## src/rtl/wallace_pkg.sv

```systemverilog
// Shared widths and types for the Booth/Wallace PE datapath.
// Defaults describe the 8x8 radix-4 tree: 14-bit sum and 12-bit carry vectors.
// The carry vector is offset by CS1_SHIFT bit positions.
package wallace_pkg;

  localparam int CS0_W     = 14;
  localparam int CS1_W     = 12;
  localparam int CS1_SHIFT = 3;
  localparam int PROD_W    = 16;
  localparam int ACC_W     = 32;

  typedef logic signed [PROD_W-1:0] prod_t;
  typedef logic signed [ACC_W-1:0]  acc_t;

  // Clamp limits for the default accumulator width.
  localparam acc_t SAT_MAX = {1'b0, {(ACC_W-1){1'b1}}};
  localparam acc_t SAT_MIN = {1'b1, {(ACC_W-1){1'b0}}};

endpackage

```

## src/rtl/wallace_mac_accum_cs_resolve.sv

```systemverilog
// cs_resolve: carry-propagate add of the tree's sum/carry vectors into a PROD_W product.
// Latency: combinational; the top registers the result in S1.
// Backpressure: none, pure function of its inputs.
module cs_resolve
  import wallace_pkg::*;
#(
  parameter int CS0_W     = wallace_pkg::CS0_W,
  parameter int CS1_W     = wallace_pkg::CS1_W,
  parameter int CS1_SHIFT = wallace_pkg::CS1_SHIFT,
  parameter int PROD_W    = wallace_pkg::PROD_W
) (
  input  logic [CS0_W-1:0]  cs0,
  input  logic [CS1_W-1:0]  cs1,
  output logic [PROD_W-1:0] prod
);

  logic [PROD_W-1:0] ext0;
  logic [PROD_W-1:0] ext1;

  // Both tree vectors are two's complement with their MSB as sign, so they
  // are sign-extended before the add; the sum wraps mod 2^PROD_W.
  always_comb begin
    ext0 = PROD_W'($signed(cs0));
    ext1 = PROD_W'($signed(cs1)) << CS1_SHIFT;
    prod = ext0 + ext1;
  end

endmodule

```

## src/rtl/wallace_mac_accum.sv

```systemverilog
// wallace_mac_accum: resolves the tree's carry-save pair and accumulates signed dot products.
// Latency: an accepted last pair shows res_valid two cycles later; one pair per cycle otherwise.
// Backpressure: a last pair waits in S1 while the one-entry result buffer is full; in_ready drops.
// Optional macro SATURATE_EN: clamp the accumulator on signed overflow instead of wrapping.
module wallace_mac_accum
  import wallace_pkg::*;
#(
  parameter int CS0_W     = wallace_pkg::CS0_W,
  parameter int CS1_W     = wallace_pkg::CS1_W,
  parameter int CS1_SHIFT = wallace_pkg::CS1_SHIFT,
  parameter int PROD_W    = wallace_pkg::PROD_W,
  parameter int ACC_W     = wallace_pkg::ACC_W
) (
  input  logic              clk,
  input  logic              rst,
  input  logic              in_valid,
  output logic              in_ready,
  input  logic              in_first,
  input  logic              in_last,
  input  logic [CS0_W-1:0]  cs0,
  input  logic [CS1_W-1:0]  cs1,
  output logic              res_valid,
  input  logic              res_ready,
  output logic [ACC_W-1:0]  res_data,
  output logic              res_ovf
);

  localparam logic signed [ACC_W-1:0] ACC_MAX = {1'b0, {(ACC_W-1){1'b1}}};
  localparam logic signed [ACC_W-1:0] ACC_MIN = {1'b1, {(ACC_W-1){1'b0}}};

  logic [PROD_W-1:0]        cs_prod;
  logic                     live;

  logic                     s1_valid;
  logic                     s1_first;
  logic                     s1_last;
  logic [PROD_W-1:0]        s1_prod;

  logic signed [ACC_W-1:0]  acc;
  logic                     sticky;

  logic signed [ACC_W-1:0]  prod_ext;
  logic signed [ACC_W-1:0]  base;
  logic signed [ACC_W:0]    sum_wide;
  logic signed [ACC_W-1:0]  acc_nxt;
  logic                     add_ovf;
  logic                     sticky_nxt;
  logic                     s2_stall;
  logic                     s2_fire;

  cs_resolve #(
    .CS0_W    (CS0_W),
    .CS1_W    (CS1_W),
    .CS1_SHIFT(CS1_SHIFT),
    .PROD_W   (PROD_W)
  ) u_cs_resolve (
    .cs0 (cs0),
    .cs1 (cs1),
    .prod(cs_prod)
  );

  // A last pair may only leave S1 if the result buffer is empty or draining now.
  always_comb begin
    s2_stall = s1_valid & s1_last & res_valid & ~res_ready;
    s2_fire  = s1_valid & ~s2_stall;
    in_ready = live & ~s2_stall;
  end

  // Accumulate with one guard bit; overflow shows as a mismatch of the top two
  // bits. A first pair adds to zero and therefore can never overflow.
  always_comb begin
    prod_ext   = ACC_W'($signed(s1_prod));
    base       = s1_first ? '0 : acc;
    sum_wide   = {base[ACC_W-1], base} + {prod_ext[ACC_W-1], prod_ext};
    add_ovf    = sum_wide[ACC_W] ^ sum_wide[ACC_W-1];
    sticky_nxt = (~s1_first & sticky) | add_ovf;
`ifdef SATURATE_EN
    // Once clamped, the accumulator holds its limit until the next first pair.
    if (~s1_first & sticky) begin
      acc_nxt = acc;
    end else if (add_ovf) begin
      acc_nxt = sum_wide[ACC_W] ? ACC_MIN : ACC_MAX;
    end else begin
      acc_nxt = sum_wide[ACC_W-1:0];
    end
`else
    acc_nxt = sum_wide[ACC_W-1:0];
`endif
  end

  // Input acceptance opens one cycle after reset release.
  always_ff @(posedge clk or posedge rst) begin
    if (rst) begin
      live <= 1'b0;
    end else begin
      live <= 1'b1;
    end
  end

  // S1: capture the resolved product; hold it while S2 is stalled.
  always_ff @(posedge clk or posedge rst) begin
    if (rst) begin
      s1_valid <= 1'b0;
      s1_first <= 1'b0;
      s1_last  <= 1'b0;
      s1_prod  <= '0;
    end else if (in_ready) begin
      s1_valid <= in_valid;
      s1_first <= in_first;
      s1_last  <= in_last;
      s1_prod  <= cs_prod;
    end
  end

  // S2: accumulator and sticky overflow flag for the current dot product.
  always_ff @(posedge clk or posedge rst) begin
    if (rst) begin
      acc    <= '0;
      sticky <= 1'b0;
    end else if (s2_fire) begin
      acc    <= acc_nxt;
      sticky <= sticky_nxt;
    end
  end

  // Result buffer: a finishing pair loads it (even while the old entry
  // retires this cycle); otherwise the consumer empties it.
  always_ff @(posedge clk or posedge rst) begin
    if (rst) begin
      res_valid <= 1'b0;
      res_data  <= '0;
      res_ovf   <= 1'b0;
    end else if (s2_fire & s1_last) begin
      res_valid <= 1'b1;
      res_data  <= acc_nxt;
      res_ovf   <= sticky_nxt;
    end else if (res_ready) begin
      res_valid <= 1'b0;
    end
  end

endmodule
```

## config.mk

```make
export PLATFORM = ihp-sg13g2
export DESIGN_NAME = wallace_mac_accum
export DESIGN_NICKNAME = d
export VERILOG_FILES = /design/src/rtl/wallace_pkg.sv /design/src/rtl/wallace_mac_accum_cs_resolve.sv /design/src/rtl/wallace_mac_accum.sv
export SDC_FILE = /design/constraint.sdc
export NUM_CORES = 1
export LEC_CHECK = 0
export BUFFER_PORTS_ARGS = -buffer_cell sg13g2_buf_2
export CAP_MARGIN = 30
export CORE_ASPECT_RATIO = 1.75
export CORE_UTILIZATION = 30
export CTS_CLUSTER_SIZE = 4
export DETAILED_ROUTE_END_ITERATION = 7
export PLACE_DENSITY = 0.49
export REMOVE_ABC_BUFFERS = 1
export SYNTH_ARGS = -nofsm -noshare
export SYNTH_HDL_FRONTEND = slang
export SYNTH_SLANG_ARGS = --single-unit
export TNS_END_PERCENT = 100
```

## constraint.sdc

```tcl
create_clock -name clk -period 6 [get_ports clk]
set_clock_uncertainty 0.1 [all_clocks]
set_input_delay 0.6 -clock clk [delete_from_list [all_inputs] [get_ports clk]]
set_output_delay 0.6 -clock clk [all_outputs]
set_load 0.02 [all_outputs]
```

# After elaboration in Yosys (flattened, before gate mapping)
# Index checks and enable logic that the tools add are counted.
# Widths: inputs -> output; s select.
[totals]
out_inout_bits = 35
latch_bits = 0
mem_count = 0
ramBits = 0
in_bits = 32
romBits = 0
regBits = 87
[op_classes]
magnitude_cmp = 0
div = 0
n_mul = 0
n_addsub = 2
n_bitwise = 12
reduce_logical = 1
mux = 3
shifts = 0
eq_ne = 0
[op_table]
columns = ["op", "n"]
rows = [
  ["$add 32x16->33", 1],
  ["$mux 32", 1],
  ["$add 14x15->16", 1],
  ["$and 1x1->1", 7],
  ["$not 1->1", 3],
  ["$mux 1", 2],
  ["$reduce_bool 2->1", 1],
  ["$or 1x1->1", 1],
  ["$xor 1x1->1", 1],
]

# Longest topological paths before layout
# Gate-level depths: netlist of the first run.
[depth]
depth_word = 7
mapped_depth = 14

# Cells and area by module
# Synthesis of the first run repeated with hierarchy kept, for this count alone.
[unflattened]
cells_unflattened = 897
hier_area_um2 = 12311.6
[by_module_without_submodules]
columns = ["module", "area_each_um2", "cells_per_inst", "instances"]
rows = [
  ["wallace_mac_accum", 11203.1, 786, 1],
  ["cs_resolve", 1108.5, 111, 1],
]

# Least setup slack after synthesis of the first run
# OpenSTA, ideal clock, no wires.
[synth_timing]
kind = "input -> register"
from = "input port cs1[0]"
to = "register s1_prod[14]"
required_ps = 5774
cell_stages = 11
slack_ps = 3787
path_buffers = 1
setup_ps = 126
arrival_time_ps = 1987
cell_sequence = "and2_2 > buf_8 > a221oi_1 > nor4_1 > nor4_1 > nor4_2 > nand2_2 > a21o_2 > a221oi_1 > xnor2_1 > o21ai_1"
[synth_via]
elab_chain_len = 1
[synth_lines]
columns = ["element", "line_no", "source"]
rows = [
  ["start: declaration", "wallace_mac_accum.sv:21", "input logic [CS1_W-1:0] cs1,"],
  ["$add 14x15->16", "wallace_mac_accum_cs_resolve.sv:25", "prod = ext0 + ext1;"],
  ["end signal: assignment", "wallace_mac_accum.sv:111", "s1_prod <= cs_prod;"],
  ["end: declaration", "wallace_mac_accum.sv:37", "logic [PROD_W-1:0] s1_prod;"],
]
# No other way between the ends.
# A chain may end at the register's enable or synchronous reset.

# Worst setup path after layout of the first run
[layout_timing]
from = "register s1_first"
to = "register res_data[30]"
[layout_via]
elab_chain_len = 2
[layout_lines]
columns = ["element", "line_no", "source"]
rows = [
  ["start: declaration", "wallace_mac_accum.sv:35", "logic s1_first;"],
  ["start signal: assignment", "wallace_mac_accum.sv:109", "s1_first <= in_first;"],
  ["$mux 32", "wallace_mac_accum.sv:73", "base = s1_first ? '0 : acc;"],
  ["$add 32x16->33", "wallace_mac_accum.sv:74", "sum_wide = {base[ACC_W-1], base} + {prod_ext[ACC_W-1], prod_ext};"],
  ["end signal: assignment", "wallace_mac_accum.sv:135", "res_data <= acc_nxt;"],
  ["end: declaration", "wallace_mac_accum.sv:24", "output logic [ACC_W-1:0] res_data,"],
]
# No other way between the ends.

==> results of run 1 <==
==> worst max-delay path by stage <==
stage / start / end / slack [ns]
after floorplan: res_ready / in_ready / 3.35
after global placement: s1_first$_DFFE_PP0P_ / res_data[30]$_DFFE_PP0P_ / 3.42
after detailed placement: s1_first$_DFFE_PP0P_ / res_data[30]$_DFFE_PP0P_ / 3.34
after CTS: s1_first$_DFFE_PP0P_ / res_data[30]$_DFFE_PP0P_ / 3.31
after global routing: s1_first$_DFFE_PP0P_ / res_data[30]$_DFFE_PP0P_ / 3.06
final: s1_first$_DFFE_PP0P_ / res_data[30]$_DFFE_PP0P_ / 3.33
==> logic make-up (layout without fill, tap and decap cells) <==
logic type	after synthesis	after routing	share of synthesized area [%]
flops	87	87	34.27
compound gates	223	223	18.02
other cells	1	1	0.05836
simple gates	356	356	24.85
xor+xnor	68	68	7.937
buf+inv	121	203	8.447
mux	44	44	6.419
==> stage by stage <==
stage,util (%),hold WS (ns),instances
6_report,33.30,0.1773,982
5_1_grt,33.30,0.1968,982
4_1_cts,33.30,0.1836,982
3_5_place_dp,31.33,0.1749,956
3_3_place_gp,31.33,0.1703,956
2_1_floorplan,-,0.1681,813
==> synth_stat cells (all sizes together) <==
cell and count:
and3 12, o21ai 114, nor3 30, xnor2 49
tiehi 1, dfrbpq 87, xor2 19, a221oi 14
a22oi 29, nor4 16, or3 6, or2 12
nand2 100, nand3b 5, nand2b 11, nor2 75
and2 21, nand3 29, or4 1, inv 34
a21oi 43, nor2b 29, buf 87, a21o 23
nand4 9, mux2 44
==> power breakdown <==
part	switching, W	internal [W]
registers	0.000158	0.00110
logic	0.000626	0.000459
clock network	0.000196	0.000404
total	0.000981	0.00197
==> flip-flops by register name, summed over array words and instances (netlist names) <==
signal and count:
acc 32, s1_valid 1, s1_last 1, s1_prod 16, res_ovf 1, res_data 32, sticky 1, live 1
s1_first 1, res_valid 1
==> cell type report <==
cell class | instances | area share (%)
multi-input cells | 691 | 52.59
flip-flops and latches | 87 | 31.49
repair buffers | 143 | 8.553
clock buffers | 17 | 5.537
inverters | 34 | 1.408
clock inverters | 9 | 0.3620
tie cells | 1 | 0.05363
==> per-layer routing <==
metal | share of wire, % | GRT usage [%] | wire length, µm
Metal2 | 57 | 17.69 | 15560
Metal3 | 40 | 9.116 | 10760
Metal4 | 3.2 | 0.1996 | 868
Metal5 | 0.092 | 0 | 25
==> tightest hold or removal path, cell delays in order, from the launching register on <==
cell and delay, ns:
dfrbpq_1 0.17, nand2_1 0.03, o21ai_1 0.04
==> placed cells by master, fill, tap and decap left out <==
cell type,synthesis,layout
tiehi,1,1
nor2_2,1,1
nand3_1,29,29
xnor2_1,49,49
or4_1,1,1
nand2b_1,11,11
nor2_1,74,74
mux2_1,44,44
nor4_2,1,1
inv_1,33,42
and2_1,20,20
o21ai_1,114,114
buf_8,8,1
a21oi_2,1,1
buf_2,22,66
nand4_1,9,9
nand3b_1,5,5
or2_1,11,11
nor4_1,15,15
a221oi_1,14,14
or3_1,6,6
nand2_2,3,3
xor2_1,19,19
nor2b_1,29,29
nor3_2,2,2
and3_1,12,12
inv_4,1,1
a21oi_1,42,42
buf_16,0,16
nand2_1,97,97
a21o_1,22,22
buf_1,49,77
a21o_2,1,1
dfrbpq_1,87,87
nor3_1,28,28
and2_2,1,1
or2_2,1,1
a22oi_1,29,29
==> results.ini, run 1 <==
[sta]
max_slew_margin_pct=78.94
min_period_ns=2.675
drv_fanout=1
finalSetupViolCount=0
final-hold-violation-count=0
final_max_slew_viol_count=0
fin_ws_ns=3.325
fmax_mhz=373.9
worst_pin_slew_ns=0.5281
fin_setup_tns_ns=0
fin_crit_sh_pct=44.58
rsz0062_at_grt=no

[worst_setup_path]
crit_path_max_incr_delay_ns=0.36
critPathTopFamily=simple AND/OR/NAND/NOR gates
path_buf_inv=3
r2r_start=s1_first$_DFFE_PP0P_
r2r_end=res_data[30]$_DFFE_PP0P_
worstPathArrival_ns=2.75
worstSetupEndpointType=flip-flop
startpoint_type=flip-flop
cpMostUsedCell=buf_1
r2r_cells=13
worstSetupPathType=reg -> reg
critical_path.max_fanout=8
path_cells=buf_1, buf_1, buf_1, nor2b_1, nand2_1, nand3_1, a22oi_1, or4_1, nand3_1, nand2_2, mux2_1, xor2_1, o21ai_1
cp_slowest_cell=nand3_1
rrSetupSlack_ns=3.33
cp.required_ns=6.08
cp.depth=13

[routing]
vias=6366
vias_per_cell=6.483
routed_wl_um=27210
first_pass_iters=4
antenna_left=0
drc=0
detail_route.wl_per_cell_um=27.71
drt_first_iter_violations=363

[pwr]
vdd_drop_max_mv=3.733
p_leak_nw=1747
power-per-cell-area_mw_per_mm2=217.9
total_power_w=0.002949

[clock_network]
numClockSinks=87
h-tree-depth=4
postCtsSetupBuffers=0
clk_latency_ns=0.31
cts_tree=built
post_cts_resize_count=0
clkTransAtPathRegs_ns=0.03
postCtsHoldBufs=0
cts_buffers=17
cts.path.max_buffers=2
root_buffer=buf_8

[yosys]
yosysSeqAreaShare_pct=34.27
synth_top_area_share_pct=34.27
yosys_warnings=1
synth.largest_area_cell=dfrbpq_1
avgSynthCellArea_um2=13.82
yosys_register_bits=87
synth_top_cells_by_area=dfrbpq_1 34%, o21ai_1 8.3%, mux2_1 6.4%, xnor2_1 5.7%, nand2_1 5.7%
ys_types=38
synth_area_mm2=0.01244
synth_cells=900

[floorplanning]
core-area_mm2=0.04064
die_y_um=304.4
start_util_pct=30.60
placementRows=70
io_pins=67
dieArea_mm2=0.05750
die-width_um=188.9
n_tap_cell=0

[global_routing]
first_global_vias=6424
grt_max_degree=17
grt_pass1_wl_um=42920
overflow=0
grt_antenna_before_repair=0
grt_usage_pct=6.511

[min_path]
min_from=s1_prod[11]$_DFFE_PP0P_
hold_depth=2
hp-class=reg -> reg
min_to=s1_prod[11]$_DFFE_PP0P_

[layout]
fill_cells=2752
syn2layout_area_growth_pct=8.811
final_area_mm2=0.01353
multi_input_area_mm2=0.007118
register_area_mm2=0.004262
fin_nets=1007
drive_above_1_share_pct=9.674
diodes=0

[placement]
dp_hpwl_um=21820
dp_slack_ns=3.338
placed_cell_area_mm2=0.01274
io_buffers=66
place_congestion=0.4882

[outcome]
violations=fanout limit
status=complete, but fails checks

[run]
max_cap_viol_count=0

No activity file was read; power rests on OpenSTA's default activity.
==> inputs of run 2 (changes only) <==
Settings changed: PLACE_DENSITY 0.49 to 0.5.
Clock period 6 ns to 2.26 ns, I/O delays scaled along.
==> run 2 against run 1 <==
Compared with the run above: the flow still finishes with violations (fanout limit); count of clock-buffer cells in the layout is the same; global-route usage grew 0.19 points; wire length grew 3.7%; register-to-register slack lost 3.2 ns; setup slack lost 3.2 ns; flip-flop and latch count is the same; combinational power grew to 2.8 times the previous value; worst hold slack lost 0.15 ns; total power grew to 2.7 times the previous value; non-clock buffer count grew 47.
==> results.ini, run 2 (same netlist as run 1, synthesis figures left out) <==
[min_path]
hp-class=in -> reg

[sta]
worst_hold_slack_ns=0.02890
finalSetupViolCount=0
final_max_slew_viol_count=0
fmax_mhz=477.6
final-hold-violation-count=0
drv_fanout=1
fin_crit_sh_pct=92.64
worst_pin_slew_ns=0.5359
min_period_ns=2.094
rsz0062_at_grt=no
fin_setup_tns_ns=0
fin_ws_ns=0.1664
max_slew_margin_pct=78.63

[floorplanning]
core-area_mm2=0.04064
n_tap_cell=0
placementRows=70
io_pins=67
die-width_um=188.9
dieArea_mm2=0.05750
start_util_pct=30.60
die_y_um=304.4

[layout]
drive_above_1_share_pct=11.37
diodes=0
multi_input_area_mm2=0.007118
layout_common_cells=114 x o21ai_1, 97 x nand2_1, 97 x buf_1, 87 x dfrbpq_1, 81 x buf_2
mostFrequentLayoutCell=o21ai_1
fin_nets=1054
fill_cells=2746
register_area_mm2=0.004262
layout_top_registers=acc (32), res_data (32), s1_prod (16)
final_core_util_pct=34.51
syn2layout_area_growth_pct=12.76

[worst_setup_path]
worstSetupPathType=reg -> reg
cp.required_ns=2.33
worstPathArrival_ns=2.17
path_cells=buf_1, o21ai_1, o21ai_1, a22oi_1, and3_1, o21ai_1, buf_2, a221oi_1, mux2_1, a21o_1, a22oi_1
path_buf_inv=2
startpoint_type=flip-flop
critPathTopFamily=compound AO/OA/AOI/OAI gates
critical_path.max_fanout=7
cpMostUsedCell=o21ai_1
cp_slowest_cell=dfrbpq_1
worstSetupEndpointType=flip-flop
crit_path_max_incr_delay_ns=0.25

[clock_network]
numClockSinks=87
cts_buffers=17
clkTransAtPathRegs_ns=0.03
root_buffer=buf_8
post_cts_resize_count=0
clk_latency_ns=0.30
cts_tree=built
h-tree-depth=4
cts.path.max_buffers=2

[routing]
routed_wl_um=28200
first_pass_iters=4
antenna_left=0
detail_route.wl_per_cell_um=27.41
drc=0
drt_first_iter_violations=357
vias=6560
vias_per_cell=6.375

[pwr]
clock_power_share_pct=20.1
power-per-cell-area_mw_per_mm2=566.8
p_int_w=0.005304
seq_power_share_pct=42.1
p_sw_w=0.002644
comb_power_share_pct=37.8
total_power_w=0.007950
vdd_drop_max_mv=6.986
p_sw_share_pct=33.26
p_leak_nw=1719

[placement]
dp_slack_ns=0.1596
io_buffers=66
place_congestion=0.4935
dp_hpwl_um=22550

[global_routing]
grt_max_degree=17
grt_antenna_before_repair=0
overflow=0
grt_pass1_wl_um=43850
grt_usage_pct=6.700
first_global_vias=6438

[outcome]
status=complete, but fails checks
violations=fanout limit

[run]
max_cap_viol_count=0

==> run 2: changes by cell type in the layout (fill, tap and decap cells not counted) <==
cell           delta
dlygate4sd3_1     +5
buf_4             +4
buf_1            +20
buf_2            +15
buf_8             +3
==> run 2: worst min-delay path, cell delays in order <==
cell and delay [ns]:
buf_2 0.06, nand2_1 0.03, o21ai_1 0.07
==> run 2: final timing paths <==
kind	cells after the start	slack, ns	startpoint	to
max in group asynchronous	4	1.37	rst	res_data[14]$_DFFE_PP0P_
hold / removal	3	0.03	in_first	s1_first$_DFFE_PP0P_
min in group asynchronous	3	0.33	rst	res_data[9]$_DFFE_PP0P_
setup reg to reg	11	0.17	s1_first$_DFFE_PP0P_	acc[31]$_DFFE_PP0P_
hold reg to reg	2	0.18	res_data[2]$_DFFE_PP0P_	res_data[2]$_DFFE_PP0P_
setup / recovery	11	0.17	s1_first$_DFFE_PP0P_	acc[31]$_DFFE_PP0P_
==> run 2: area by class of cell <==
class | count | area share [%]
tie cells | 1 | 0.05175
clock buffers | 17 | 5.343
repair buffers | 190 | 11.76
flip-flops and latches | 87 | 30.39
multi-input cells | 691 | 50.75
clock inverters | 9 | 0.3493
inverters | 34 | 1.358
==> run 2: routing by layer <==
metal / vias to the layer above / track usage [%] / wire [µm]
Metal1: 3405 / - / -
Metal4: 2 / 0.4300 / 1457
Metal5: - / 0 / 36
Metal3: 155 / 8.848 / 10760
Metal2: 2998 / 18.67 / 15950
==> run 2: metrics by stage <==
stage / cell area (µm²) / std cells
global placement: 13100 / 994
detailed placement: 13100 / 994
finish: 14030 / 1029
CTS: 13960 / 1024
global route: 14030 / 1029
floorplan: 11580 / 813
==> run 2: repair_timing <==
| action | in CTS | in global routing |
|---|---|---|
| setup buffers | 0 | 4 |
| hold buffers | 4 | 1 |
| setup endpoints to repair | 0 | 3 |
| hold endpoints to repair | 4 | 1 |
==> run 2: power groups by stage <==
stage	combinational, W	clock, W	sequential [W]
2_1_floorplan	0.00180	0	0.00350
3_3_place_gp	0.00299	0	0.00337
3_5_place_dp	0.00300	0	0.00337
4_1_cts	0.00302	0.00164	0.00336
5_1_grt	0.00336	0.00170	0.00343
6_report	0.00301	0.00160	0.00335
